[src/rtl/canvas_write_ctrl.sv]
// canvas_write_ctrl: buffers draw commands and expands them into per-pixel
// frame-store writes, issued only in cycles the display side grants.
//
// Ports:
//   clk, reset                    clock, async active-high reset
//   cmd_valid/cmd_ready           command handshake from the SPI decoder
//   cmd_op/cmd_x/cmd_y/cmd_color  command fields (op: 0 pixel, 1 brush, 2 clear)
//   wr_allow                      frame-store write port free this cycle
//   we/wx/wy/wcolor               frame-store write port
//   busy                          FIFO non-empty or a command executing
module canvas_write_ctrl #(
    parameter int WIDTH      = 160,
    parameter int HEIGHT     = 120,
    parameter int BRUSH      = 3,
    parameter int FIFO_DEPTH = 4
) (
    input  logic       clk,
    input  logic       reset,
    input  logic       cmd_valid,
    output logic       cmd_ready,
    input  logic [1:0] cmd_op,
    input  logic [7:0] cmd_x,
    input  logic [7:0] cmd_y,
    input  logic [2:0] cmd_color,
    input  logic       wr_allow,
    output logic       we,
    output logic [7:0] wx,
    output logic [7:0] wy,
    output logic [2:0] wcolor,
    output logic       busy
);

    localparam int AW = (FIFO_DEPTH > 1) ? $clog2(FIFO_DEPTH) : 1;
    localparam logic [7:0] BLAST = 8'(BRUSH - 1);
    localparam logic [8:0] XLIM  = 9'(WIDTH);
    localparam logic [8:0] YLIM  = 9'(HEIGHT);
    localparam logic [8:0] XLAST = 9'(WIDTH - 1);
    localparam logic [8:0] YLAST = 9'(HEIGHT - 1);

    typedef enum logic [1:0] {
        S_IDLE,
        S_PIXEL,
        S_BRUSH,
        S_CLEAR
    } state_t;

    state_t r_state;
    state_t w_next;

    // FIFO entry layout: {op[1:0], x[7:0], y[7:0], color[2:0]}
    logic [20:0] r_mem [FIFO_DEPTH];
    logic [AW:0] r_wp;
    logic [AW:0] r_rp;

    logic        w_empty;
    logic        w_full;
    logic        w_push;
    logic        w_pop;
    logic [20:0] w_head;
    logic [1:0]  w_hop;

    // Working registers: r_tx/r_ty always hold the current target pixel,
    // so the write address is driven straight from flops.
    logic [8:0] r_tx;
    logic [8:0] r_ty;
    logic [8:0] r_bx;
    logic [7:0] r_i;
    logic [7:0] r_j;
    logic [2:0] r_color;

    logic w_inr;
    logic w_adv;
    logic w_blast;
    logic w_clast;

    assign w_empty = (r_wp == r_rp);
    assign w_full  = (r_wp[AW] != r_rp[AW]) &&
                     (r_wp[AW-1:0] == r_rp[AW-1:0]);
    assign w_push  = cmd_valid && !w_full;
    assign w_pop   = (r_state == S_IDLE) && !w_empty;
    assign w_head  = r_mem[r_rp[AW-1:0]];
    assign w_hop   = w_head[20:19];

    assign w_inr   = (r_tx < XLIM) && (r_ty < YLIM);
    // Clipped targets advance unconditionally; live ones wait for a grant.
    assign w_adv   = (r_state != S_IDLE) && (!w_inr || wr_allow);
    assign w_blast = (r_i == BLAST) && (r_j == BLAST);
    assign w_clast = (r_tx == XLAST) && (r_ty == YLAST);

    always_ff @(posedge clk) begin
        if (w_push) begin
            r_mem[r_wp[AW-1:0]] <= {cmd_op, cmd_x, cmd_y, cmd_color};
        end
    end

    always_ff @(posedge clk or posedge reset) begin
        if (reset) begin
            r_wp <= '0;
            r_rp <= '0;
        end else begin
            if (w_push) r_wp <= r_wp + 1'b1;
            if (w_pop)  r_rp <= r_rp + 1'b1;
        end
    end

    // FSM: state register
    always_ff @(posedge clk or posedge reset) begin
        if (reset) r_state <= S_IDLE;
        else       r_state <= w_next;
    end

    // FSM: next state
    always_comb begin
        w_next = r_state;
        unique case (r_state)
            S_IDLE: begin
                if (w_pop) begin
                    unique case (w_hop)
                        2'b00:   w_next = S_PIXEL;
                        2'b01:   w_next = S_BRUSH;
                        2'b10:   w_next = S_CLEAR;
                        default: w_next = S_IDLE;
                    endcase
                end
            end
            S_PIXEL: if (w_adv) w_next = S_IDLE;
            S_BRUSH: if (w_adv && w_blast) w_next = S_IDLE;
            S_CLEAR: if (w_adv && w_clast) w_next = S_IDLE;
            default: w_next = S_IDLE;
        endcase
    end

    // FSM: outputs
    always_comb begin
        we        = (r_state != S_IDLE) && w_inr && wr_allow;
        busy      = (r_state != S_IDLE) || !w_empty;
        cmd_ready = !w_full;
    end

    always_ff @(posedge clk or posedge reset) begin
        if (reset) begin
            r_tx    <= '0;
            r_ty    <= '0;
            r_bx    <= '0;
            r_i     <= '0;
            r_j     <= '0;
            r_color <= '0;
        end else if (w_pop) begin
            r_bx    <= {1'b0, w_head[18:11]};
            r_i     <= '0;
            r_j     <= '0;
            r_color <= w_head[2:0];
            if (w_hop == 2'b10) begin
                r_tx <= '0;
                r_ty <= '0;
            end else begin
                r_tx <= {1'b0, w_head[18:11]};
                r_ty <= {1'b0, w_head[10:3]};
            end
        end else if (w_adv) begin
            if (r_state == S_BRUSH) begin
                if (r_i == BLAST) begin
                    r_i  <= '0;
                    r_j  <= r_j + 8'd1;
                    r_tx <= r_bx;
                    r_ty <= r_ty + 9'd1;
                end else begin
                    r_i  <= r_i + 8'd1;
                    r_tx <= r_tx + 9'd1;
                end
            end else if (r_state == S_CLEAR) begin
                if (r_tx == XLAST) begin
                    r_tx <= '0;
                    r_ty <= r_ty + 9'd1;
                end else begin
                    r_tx <= r_tx + 9'd1;
                end
            end
        end
    end

    assign wx     = r_tx[7:0];
    assign wy     = r_ty[7:0];
    assign wcolor = r_color;

endmodule

[config.mk]
export PLATFORM = asap7
export DESIGN_NAME = canvas_write_ctrl
export DESIGN_NICKNAME = d
export VERILOG_FILES = /design/src/rtl/canvas_write_ctrl.sv
export SDC_FILE = /design/constraint.sdc
export NUM_CORES = 1
export LEC_CHECK = 0
export ABC_CLOCK_PERIOD_IN_PS = 290
export BUFFER_PORTS_ARGS = -buffer_cell BUFx2_ASAP7_75t_R
export CORE_ASPECT_RATIO = 1.25
export CORE_MARGIN = 2
export CORE_UTILIZATION = 55
export CORNER = TC
export DETAILED_ROUTE_END_ITERATION = 12
export PLACE_DENSITY = 0.78
export SLEW_MARGIN = 20
export SYNTH_ARGS = -nofsm -noshare
export SYNTH_HDL_FRONTEND = slang
export SYNTH_SLANG_ARGS = --single-unit
[constraint.sdc]
# times in ps, capacitances in fF
create_clock -name clk -period 290 [get_ports clk]
set_input_delay 87 -clock clk [delete_from_list [all_inputs] [get_ports clk]]
set_output_delay 87 -clock clk [all_outputs]
set_load 5 [all_outputs]
== Word-level counts from Yosys, hierarchy flattened ==
Memories as Yosys holds them, arrays and structs flattened.
Index checks and enable logic that the tools add are counted.
Cells by class
  $add $sub $neg: 6
  $lt $le $gt $ge: 2
  bitwise logic cells: 0
  div/mod/pow operators: 0
  multiplexer cells: 30
  reduce and logical (&&, ||, !) cells: 29
  shift-type cells: 0
  multiply operators: 0
  equal/unequal tests: 17
Operators by type and width (count)
  9-bit 2-to-1 mux: 12
  8-bit 2-to-1 mux: 10
  9-bit by 1-bit adder with 9-bit output (second input constant): 2
  8-bit by 1-bit adder with 8-bit output (second input constant): 2
  8-bit by 2-bit equality test with 1-bit output (second input constant): 2
  1-bit logical AND: 11
  9-bit by 7-bit equality test with 1-bit output (second input constant): 1
  9-bit by 8-bit equality test with 1-bit output (second input constant): 1
  9-bit by 7-bit < comparator with 1-bit output (second input constant): 1
  9-bit by 8-bit < comparator with 1-bit output (second input constant): 1
  2-bit 2-to-1 mux: 4
  2-bit inequality test (second input constant): 4
  2-bit one-hot mux with 4 select lines: 1
  4-bit AND reduction: 2
  2-bit nonzero test: 4
  3-bit by 1-bit adder with 3-bit output (second input constant): 2
  2-bit equality test (second input constant): 3
  2-bit one-hot mux with 3 select lines: 1
  3-bit nonzero test: 2
  2-bit by 1-bit equality test with 1-bit output (second input constant): 2
  2-bit zero test: 2
  2-bit AND reduction: 2
  3-bit equality test: 1
  1-bit zero test: 3
  6 further kinds: 8
Storage, ports and cells
  memory bits (read-only): 0
  latch bits: 0
  RAM bits: 84
  bits of input ports: 25
  word-level logic and storage cells: 94
  memories kept: 1
  output and inout bits: 22
  register bits: 53
Memories
  r_mem: depth 4, bits a word 21, read ports 1, clocked after Yosys merged registers in 0, wr ports 1, RTL line 51  | logic [20:0] r_mem [FIFO_DEPTH];

== Longest topological paths before layout ==
Gate-level depths: netlist of the first run.
  word-level depth: 8
  mapped depth: 9
  gate-level depth less buffers: 6

== Worst setup path after synthesis of the first run ==
OpenSTA, ideal clock, no wires.
  path kind: register to register
  from: register r_ty[4]
  to: register r_j[3]
  arrival time: 305.6 ps
  setup time: 18.6 ps
  required time: 271.4 ps
  path buffers: 2
  period minus slack after synthesis: 324.1 ps
  slack: -34.1 ps
  stages on the path, launching flop included: 9
  cells stage by stage: DFFASRHQNx1 OR4x1 AND4x1 BUFx2 OR3x1 BUFx6f OR4x1 XOR2x2 AND2x4
Between the ends
  cells in the longest elaborated chain, start to end: 7
RTL lines
  from (decl): RTL line 65  | logic [8:0] r_ty;
  from (signal assigned): RTL line 158  | r_ty <= {1'b0, w_head[10:3]};
  from (signal assigned): RTL line 166  | r_ty <= r_ty + 9'd1;
  from (signal assigned): RTL line 174  | r_ty <= r_ty + 9'd1;
  9-bit by 7-bit < comparator with 1-bit output: RTL line 84  | assign w_inr = (r_tx < XLIM) && (r_ty < YLIM);
  1-bit logical AND: RTL line 84
  1-bit zero test: RTL line 86  | assign w_adv = (r_state != S_IDLE) && (!w_inr || wr_allow);
  1-bit logical OR: RTL line 86
  1-bit logical AND: RTL line 86
  2-bit nonzero test (no line)
  3-bit AND reduction (no line)
  to (signal assigned): RTL line 164  | r_j <= r_j + 8'd1;
  to (decl): RTL line 68  | logic [7:0] r_j;
No other way between the ends.
A chain may end at the register's enable or synchronous reset.

== Worst setup path after layout of the first run ==
  from: register r_wp[1]
  to: output port busy
Between the ends
  cells in the longest elaborated chain, start to end: 3
RTL lines
  from (decl): RTL line 52  | logic [AW:0] r_wp;
  from (signal assigned): RTL line 101  | if (w_push) r_wp <= r_wp + 1'b1;
  3-bit equality test: RTL line 76  | assign w_empty = (r_wp == r_rp);
  1-bit zero test: RTL line 136  | busy = (r_state != S_IDLE) || !w_empty;
  1-bit logical OR: RTL line 136
  to (decl): RTL line 30  | output logic busy
No other way between the ends.

==> out/metrics.yaml, run 1 <==
overflow: 0
place_ws_ps: -18.76
ctsRootBufferMaster: "BUFx4"
grt_first_pass_wirelength_um: 3409
ys.flop_type: "DFFHQNx1"
nets: 991
reg2reg_to: "r_tx[5]$_DFFE_PP0P_"
cp.depth: 5
fmax_ghz: 2.725
ys_types: 44
status: "finished with violations"
cp_data_arrival_time_ps: 280
maxCapViolCount: 0
ys_seq_elements: 137
cp.required_ps: 203
die_y_um: 19.29
drt_pass1_iterations: 4
grt_util_all_layers_pct: 8.352
hp-start: "cmd_x[5]"
finalSetupViolations: 128
via_per_inst: 6.893
async_flop_share_pct: 38.69
cts_buffers: 17
endpoint_kind: "primary output"
cts_tree: "built"
fillCellCount: 799
synth_xor_area_share_pct: 3.459
rsz0062_at_grt: "yes"
syn_to_final_growth_pct: 28.40
place_area_um2: 115.8
worst_setup_path_start_kind: "flip-flop"
gp_congestion: 0.5599
die_w_um: 16.23
numPortBuffers: 46
skew_ps: 7.221
synthAdderAreaFrac_pct: 0
cts_sinks: 137
drt-total-wl_um: 2280
multi_input_area_um2: 50.69
fin_ws_ps: -77.03
antenna_left: 0
grt_max_degree: 55
fin_cells: 1091
dieArea_um2: 313.0
hold_ws_ps: 27.51
vias: 7520
p_int_mw: 2.716
worst-r2r-cell-count: 9
seqCellArea_um2: 44.59
utilization_pct: 71.88
dp.cells: 999
pwr-share-clk_pct: 13.3
cts_buffer_depth: 2
critPathTopFamily: "flip-flops"
p_sw_mw: 1.563
yosysSeqAreaShare_pct: 43.35
cp_slowest_stage_delay_ps: 69
hold_viol_final: 0
syn_avg_cell_area_um2: 0.1366
stdcell_area_um2: 132.1
drv_slew: 0
finalPower_mw: 4.279
clk_pin_slew_ps: 15
power_frac_seq_pct: 27.6
reg2reg_slack_ps: -28
max-slew-margin-rel_pct: 65.69
fin_setup_tns_ps: -1168
drive_gt1_share_pct: 40.35
antennaDiodeCount: 0
min_to: "r_mem[1][16]$_DFFE_PP_"
clk_latency_ps: 85
worst_pin_slew_ps: 109.8
powerDensity_mw_per_mm2: 32410
rows: 56
core-area_um2: 183.7
fin_crit_sh_pct: 126.6
crit_chain: "XNOR2x1 > AND3x2 > AND3x1 > INVx2 > BUFx6f"
combPwrFrac_pct: 59.2
post_drt_wl_per_cell_um: 2.090
startpoint: "r_wp[1]$_DFFE_PP0P_"
post_synth_and_or_nand_nor_area_fraction_pct: 21.42
worstSetupPathType: "flip-flop to primary output"
ir_worst_vdd_mv: 8.408
cp_max_fo: 3
slowest_stage: "DFFASRHQNx1"
yosysWarnings: 1
io_pins: 47
drc: 0
min_delay_path_depth: 2
hold_class: "primary input to flip-flop"
period_minus_slack_ps: 367.0
grt_pass1_vias: 6943
initial_core_util_pct: 55.98
drt_iter0_markers: 212
rr_startpoint: "r_rp[1]$_DFFE_PP0P_"
synth_comb_area_leader: "compound AO/OA/AOI/OAI gates"
failed_checks: "setup timing"
swShare_pct: 36.53
syn_area_um2: 102.8
htreeDepth: 4
path_buf_inv: 2
p_leak_nw: 117.7
hpwl_um: 1469
netlist_instances: 753
synth_compound_area_share_pct: 23.12
-- registers in the layout (all words and copies together) (netlist names) --
signal   cells
r_bx         8
r_i          8
r_j          8
r_mem       84
r_rp         3
r_state      2
r_tx         9
r_ty         9
r_wp         3
wcolor       3
-- worst reg2reg max path, stage delays in order, from the launching register on --
cell	delay [ps]
DFFASRHQNx1	67
BUFx3	35
BUFx3	25
NAND2x1	10
OA211x2	30
AOI211x1	20
BUFx3	32
OA33x2	40
AO21x1	25
AOI22x1	15
-- how the worst max path moves through the flow --
stage / to / slack, ps
floorplan: r_j[3]$_DFFE_PP0P_ / -28
global placement: r_j[6]$_DFFE_PP0P_ / -17
detailed placement: r_j[6]$_DFFE_PP0P_ / -19
CTS: busy / -77
global route: busy / -88
finish: busy / -77
-- power by group through the flow --
stage	Combinational, mW	Clock [mW]	Sequential, mW
2_1_floorplan	1.66	0	1.20
3_3_place_gp	2.03	0	1.18
3_5_place_dp	2.06	0	1.19
4_1_cts	2.36	0.569	1.17
5_1_grt	2.62	0.588	1.19
6_report	2.53	0.568	1.18
-- what timing repair did --
item / CTS / global route
gates cloned: 7 / 8
pin swaps: 26 / 13
setup buffers: 34 / 20
setup endpoints to repair: 95 / 146
gates resized for setup: 103 / 49
hold buffers: 0 / 0
-- cell families (layout without fill, tap and decap cells) --
kind of cell | Yosys count | after routing
AOI/OAI and AO/OA | 224 | 224
xor gates and xnor gates | 22 | 22
buffers and inverters | 129 | 302
DFF | 137 | 137
other | 1 | 53
and+or+nand+nor | 240 | 241
-- cell usage in the layout, fill, tap and decap left out, drive strengths merged, types with 4 or more instances in the layout --
master       n
NOR2        96
DFFASRHQN   53
INV         71
AO22         5
AOI21        7
TIEHI       53
BUF        231
OR4         10
OR5          4
OR3         21
AND3        17
AO32         6
XOR2        10
AO21       116
AND2        21
OA21        19
DFFHQN      84
OAI21       22
XNOR2       12
NAND2       48
OA211       31
OR2         16
-- final cells by class --
class                   count  area share (%)
well taps                 112           2.473
multi-input cells         487           38.39
clock inverters             4          0.2208
flip-flops and latches    137           33.76
tie cells                  53           1.756
repair buffers            203           17.06
inverters                  67           2.539
clock buffers              28           3.798
-- cells in the mapped netlist, drive strengths merged (12+ instances only) --
cell       count  area share, %
AO21         116            9.9
NOR2          96            8.2
DFFHQN        84             24
INV           67            2.9
BUF           62            5.7
DFFASRHQN     53             20
NAND2         48            4.1
OA211         31            3.5
OAI21         22            2.5
OR3           21            1.8
AND2          20            2.0
OA21          19            1.9
AND3          17            1.4
OR2           16            1.4
XNOR2         12            1.9
-- per-layer routing --
layer,wire [um],up-vias,GRT usage (%)
M1,-,2897,-
M2,768,4086,17.89
M3,1235,493,18.34
M4,234,44,2.156
M5,41,0,1.901
M6,0,0,0
M7,0,-,0
Power figures use the tool's default switching activity.
==> inputs of run 2 (changes only) <==
ABC_CLOCK_PERIOD_IN_PS = 320   (was 290)
clock period = 320 ps   (was 290 ps; I/O delays follow)
==> out/metrics.yaml, run 2 (same netlist as run 1, synthesis figures left out) <==
critPathTopFamily: "flip-flops"
grt_max_degree: 56
antennaDiodeCount: 0
ir_worst_vdd_mv: 7.608
cp.required_ps: 224
nets: 932
initial_core_util_pct: 55.98
htreeDepth: 4
dp.cells: 964
hpwl_um: 1451
fin_crit_sh_pct: 118.6
largest_reg_flops: 84
vias: 7226
crit_chain: "XNOR2x1 > AND3x1 > AND3x1 > INVx1 > BUFx3"
rows: 56
core-area_um2: 183.7
finalSetupViolations: 15
die_w_um: 16.23
overflow: 0
status: "finished with violations"
syn_to_final_growth_pct: 20.10
maxCapViolCount: 0
worst_pin_slew_ps: 103.3
powerDensity_mw_per_mm2: 29240
grt_util_all_layers_pct: 7.747
cts_buffers: 17
final_common_cell: "AO21x1"
ctsRootBufferMaster: "BUFx4"
cp_max_fo: 3
hold_viol_final: 0
cpMostUsedCell: "AND3x1"
die_y_um: 19.29
clk_pin_slew_ps: 16
drc: 0
cts_sinks: 137
skew_ps: 7.920
worstSetupPathType: "flip-flop to primary output"
drt_iter0_markers: 159
drv_slew: 0
period_minus_slack_ps: 379.4
worst_setup_path_start_kind: "flip-flop"
slowest_stage: "DFFASRHQNx1"
mostFrequentLayoutCells: "114 x AO21x1, 93 x NOR2x1, 84 x DFFHQNx1"
place_area_um2: 112.4
drt_pass1_iterations: 4
fin_cells: 1032
stdcell_area_um2: 123.5
max-slew-margin-rel_pct: 67.71
antenna_left: 0
hold_class: "primary input to asynchronous set/reset pin"
gp_congestion: 0.5558
via_per_inst: 7.002
grt_first_pass_wirelength_um: 3169
post_drt_wl_per_cell_um: 2.039
endpoint_kind: "primary output"
fillCellCount: 882
path_buf_inv: 2
rsz0062_at_grt: "yes"
cts_tree: "built"
ctsHoldBuffers: 0
p_leak_nw: 101.9
cp_data_arrival_time_ps: 283
fin_ws_ps: -59.44
fmax_ghz: 2.635
drt-total-wl_um: 2104
dieArea_um2: 313.0
drive_gt1_share_pct: 33.70
failed_checks: "setup timing"
grt_pass1_vias: 6553
numPortBuffers: 46
clk_latency_ps: 86
cts_buffer_depth: 2
io_pins: 47
cp_slowest_stage_delay_ps: 67
-- run 2: cell types whose count changed in the layout (fill, tap and decap cells not counted), moves of 3 or more --
cell     change
INVx2        -7
NAND2x2      -4
BUFx4f      -13
INVx3        -9
BUFx3       -29
BUFx12f      -8
BUFx2        +4
BUFx6f      -20
INVx1       +15
INVx5        +3
NAND2x1      +4
-- run 2: worst reg2reg max path: stages, from the launching register on --
cell	delay [ps]
DFFASRHQNx1	69
BUFx3	29
BUFx12f	20
BUFx12f	19
OA211x2	36
AOI211x1	29
NOR2x2	24
BUFx6f	25
BUFx6f	18
AO32x1	31
AO22x2	27
-- run 2: timing repair --
item                       4_1_cts  5_1_grt
gates cloned                     0        5
setup endpoints to repair        4       78
setup buffers                   11       24
pin swaps                        8       27
gates resized for setup          8       45
-- run 2: layout make-up --
cell class	count	area (um2)	share of cell area, %
clock buffer	23	4.928	3.990
clock inverter	9	1.079	0.8735
inverter	67	3.018	2.443
multi-input combinational	488	50.05	40.52
sequential	137	44.59	36.10
tap	112	3.266	2.644
tie	53	2.318	1.877
timing repair buffer	143	14.27	11.56
-- run 2: path summary, 6_finish.rpt --
check	from	endpoint	slack, ps	depth (start not counted)
max	r_wp[1]$_DFFE_PP0P_	busy	-59	5
min	reset	r_ty[8]$_DFFE_PP0P_	32	2
max reg2reg	r_rp[1]$_DFFE_PP0P_	r_ty[3]$_DFFE_PP0P_	-16	10
min reg2reg	r_bx[6]$_DFFE_PP0P_	r_bx[6]$_DFFE_PP0P_	57	1
max in group asynchronous	reset	r_state[1]$_DFFE_PP0P_	201	3
min in group clk	cmd_color[0]	r_mem[2][0]$_DFFE_PP_	36	2
-- run 2: metrics by stage --
step	util [%]	setup slack (ps)	TNS, ps	hold slack (ps)	power, mW
final	67.24	-59.44	-247.1	32.18	3.611
after global routing	67.24	-70.04	-365.2	29.72	3.718
after CTS	65.14	-48.69	-103.1	31.59	3.446
after detailed placement	61.19	-5.973	-8.680	57.51	2.836
after global placement	61.19	-1.936	-1.936	56.75	2.807
after floorplan	-	1.852	0	54.91	2.563
-- run 2: where the power goes --
part	switching [mW]	internal, mW	leakage (nW)
Clock	0.221	0.338	8.52
Combinational	0.960	1.02	65.3
Sequential	0.175	0.897	28.1
-- run 2: layer usage --
layer / global-route usage, % / share of wire [%] / wire length (um)
M2: 16.32 / 35 / 732
M3: 17.00 / 54 / 1129
M4: 1.955 / 8.6 / 181
M5: 2.148 / 2.9 / 60
M6: 0 / 0 / 0
M7: 0 / 0 / 0
==> inputs of run 3 (changes only) <==
CORE_ASPECT_RATIO = not set   (was 1.25)
CORE_MARGIN = not set   (was 2)
==> out/metrics.yaml, run 3 (same netlist as run 1, synthesis figures left out) <==
status: "finished with violations"
failed_checks: "setup timing"
fin_crit_sh_pct: 117.5
syn_to_final_growth_pct: 20.46
drv_slew: 0
fin_ws_ps: -56.12
powerDensity_mw_per_mm2: 29250
m2Wirelength_um: 754
overflow: 0
skew_ps: 6.977
max-slew-margin-rel_pct: 67.77
maxCapViolCount: 0
stdcell_area_um2: 123.9
drc: 0
cp.required_ps: 224
fillCellCount: 812
post_drt_wl_per_cell_um: 2.061
wl_m3_um: 1060
grt_max_degree: 60
crit_chain: "XNOR2x2 > AND3x1 > AND3x1 > INVx1 > BUFx3"
io_pins: 47
finalSetupViolations: 21
die_w_um: 15.67
cts_tree: "built"
cpMostUsedCell: "AND3x1"
slowest_stage: "DFFASRHQNx1"
hold_class: "primary input to asynchronous set/reset pin"
hpwl_um: 1350
place_area_um2: 111.5
ir_worst_vdd_mv: 7.594
clk_pin_slew_ps: 16
numPortBuffers: 46
core-area_um2: 183.7
hold_viol_final: 0
gp_congestion: 0.5859
dieArea_um2: 245.7
wl_m4_um: 232
cp_slowest_stage_delay_ps: 68
initial_core_util_pct: 55.98
drt_pass1_iterations: 4
cts_sinks: 137
worst_pin_slew_ps: 103.1
drive_gt1_share_pct: 34.20
grt_first_pass_wirelength_um: 3151
largest_reg_flops: 84
grt_util_all_layers_pct: 9.944
ctsHoldBuffers: 0
cts_buffers: 17
rsz0062_at_grt: "yes"
fmax_ghz: 2.659
endpoint_kind: "primary output"
via_per_inst: 7.052
cp_data_arrival_time_ps: 280
multi_input_area_um2: 50.20
final_common_cell: "AO21x1"
ctsRootBufferMaster: "BUFx4"
htreeDepth: 4
routed.top_layer: "M5"
antennaDiodeCount: 0
drt-total-wl_um: 2098
period_minus_slack_ps: 376.1
utilization_pct: 67.44
cts_buffer_depth: 2
drt_iter0_markers: 193
fin_cells: 1018
vias: 7179
mostFrequentLayoutCells: "114 x AO21x1, 88 x NOR2x1, 84 x DFFHQNx1"
p_leak_nw: 103.5
die_y_um: 15.67
antenna_left: 0
nets: 930
seqCellArea_um2: 44.59
rows: 50
dp.cells: 944
worstSetupPathType: "flip-flop to primary output"
worst_setup_path_start_kind: "flip-flop"
cp_max_fo: 2
grt_pass1_vias: 6591
clk_latency_ps: 86
-- run 3: cell count changes in the layout (fill, tap and decap cells not counted), sizes merged --
cell | previous run | this run
AND2 | 21 | 20
BUF | 166 | 165
CKINVDC | 1 | 2
OAI21 | 23 | 22
-- run 3: area by class of cell --
class                      count  share of cell area, %
multi-input combinational    486                  40.52
sequential                   137                  35.99
timing repair buffer         143                  12.11
clock buffer                  22                  3.601
inverter                      67                  2.436
tap                          100                  2.354
tie                           53                  1.871
clock inverter                10                  1.118
-- run 3: where the power goes --
part / switching [mW] / internal [mW] / total (mW)
combinational: 0.972 / 1.05 / 2.02
sequential: 0.177 / 0.897 / 1.07
clock: 0.221 / 0.307 / 0.528
-- run 3: final timing paths --
check,slack (ps),endpoint,from,depth (start not counted)
max,-56,busy,r_rp[0]$_DFFE_PP0P_,5
min in group clk,36,r_mem[1][15]$_DFFE_PP_,cmd_x[4],2
max in group asynchronous,199,r_rp[2]$_DFFE_PP0P_,reset,3
max reg2reg,-12,r_mem[0][9]$_DFFE_PP_,r_rp[0]$_DFFE_PP0P_,10
min reg2reg,56,r_bx[6]$_DFFE_PP0P_,r_bx[6]$_DFFE_PP0P_,1
min,33,r_tx[7]$_DFFE_PP0P_,reset,2
-- run 3: routing by layer --
layer	up-vias	global-route usage [%]
M7	-	0
M6	0	0
M5	0	2.633
M4	59	2.710
M3	445	19.69
M2	3902	23.60
M1	2773	-
-- run 3: stage by stage --
stage               setup WS, ps  TNS, ps  power (mW)  hold slack (ps)
global placement          0.2099        0       2.786            56.81
detailed placement        -3.625   -3.777       2.813            56.63
finish                    -56.12   -214.1       3.623            33.37
floorplan                  1.852        0       2.563            54.91
CTS                       -57.82   -178.2       3.438            32.71
global route              -64.70   -453.4       3.730            31.27
-- run 3: worst max-delay path: cells and delay by family (launching register included) --
family,cells,cell delay (ps)
XOR/XNOR,1,37
AND/OR/NAND/NOR,2,58
flip-flops,1,68
buffers and inverters,2,32
-- run 3: what timing repair did --
action / in CTS / in global routing
setup buffers: 16 / 20
gates resized for setup: 11 / 47
pin swaps: 6 / 16
setup endpoints to repair: 5 / 71
gates cloned: 2 / 8
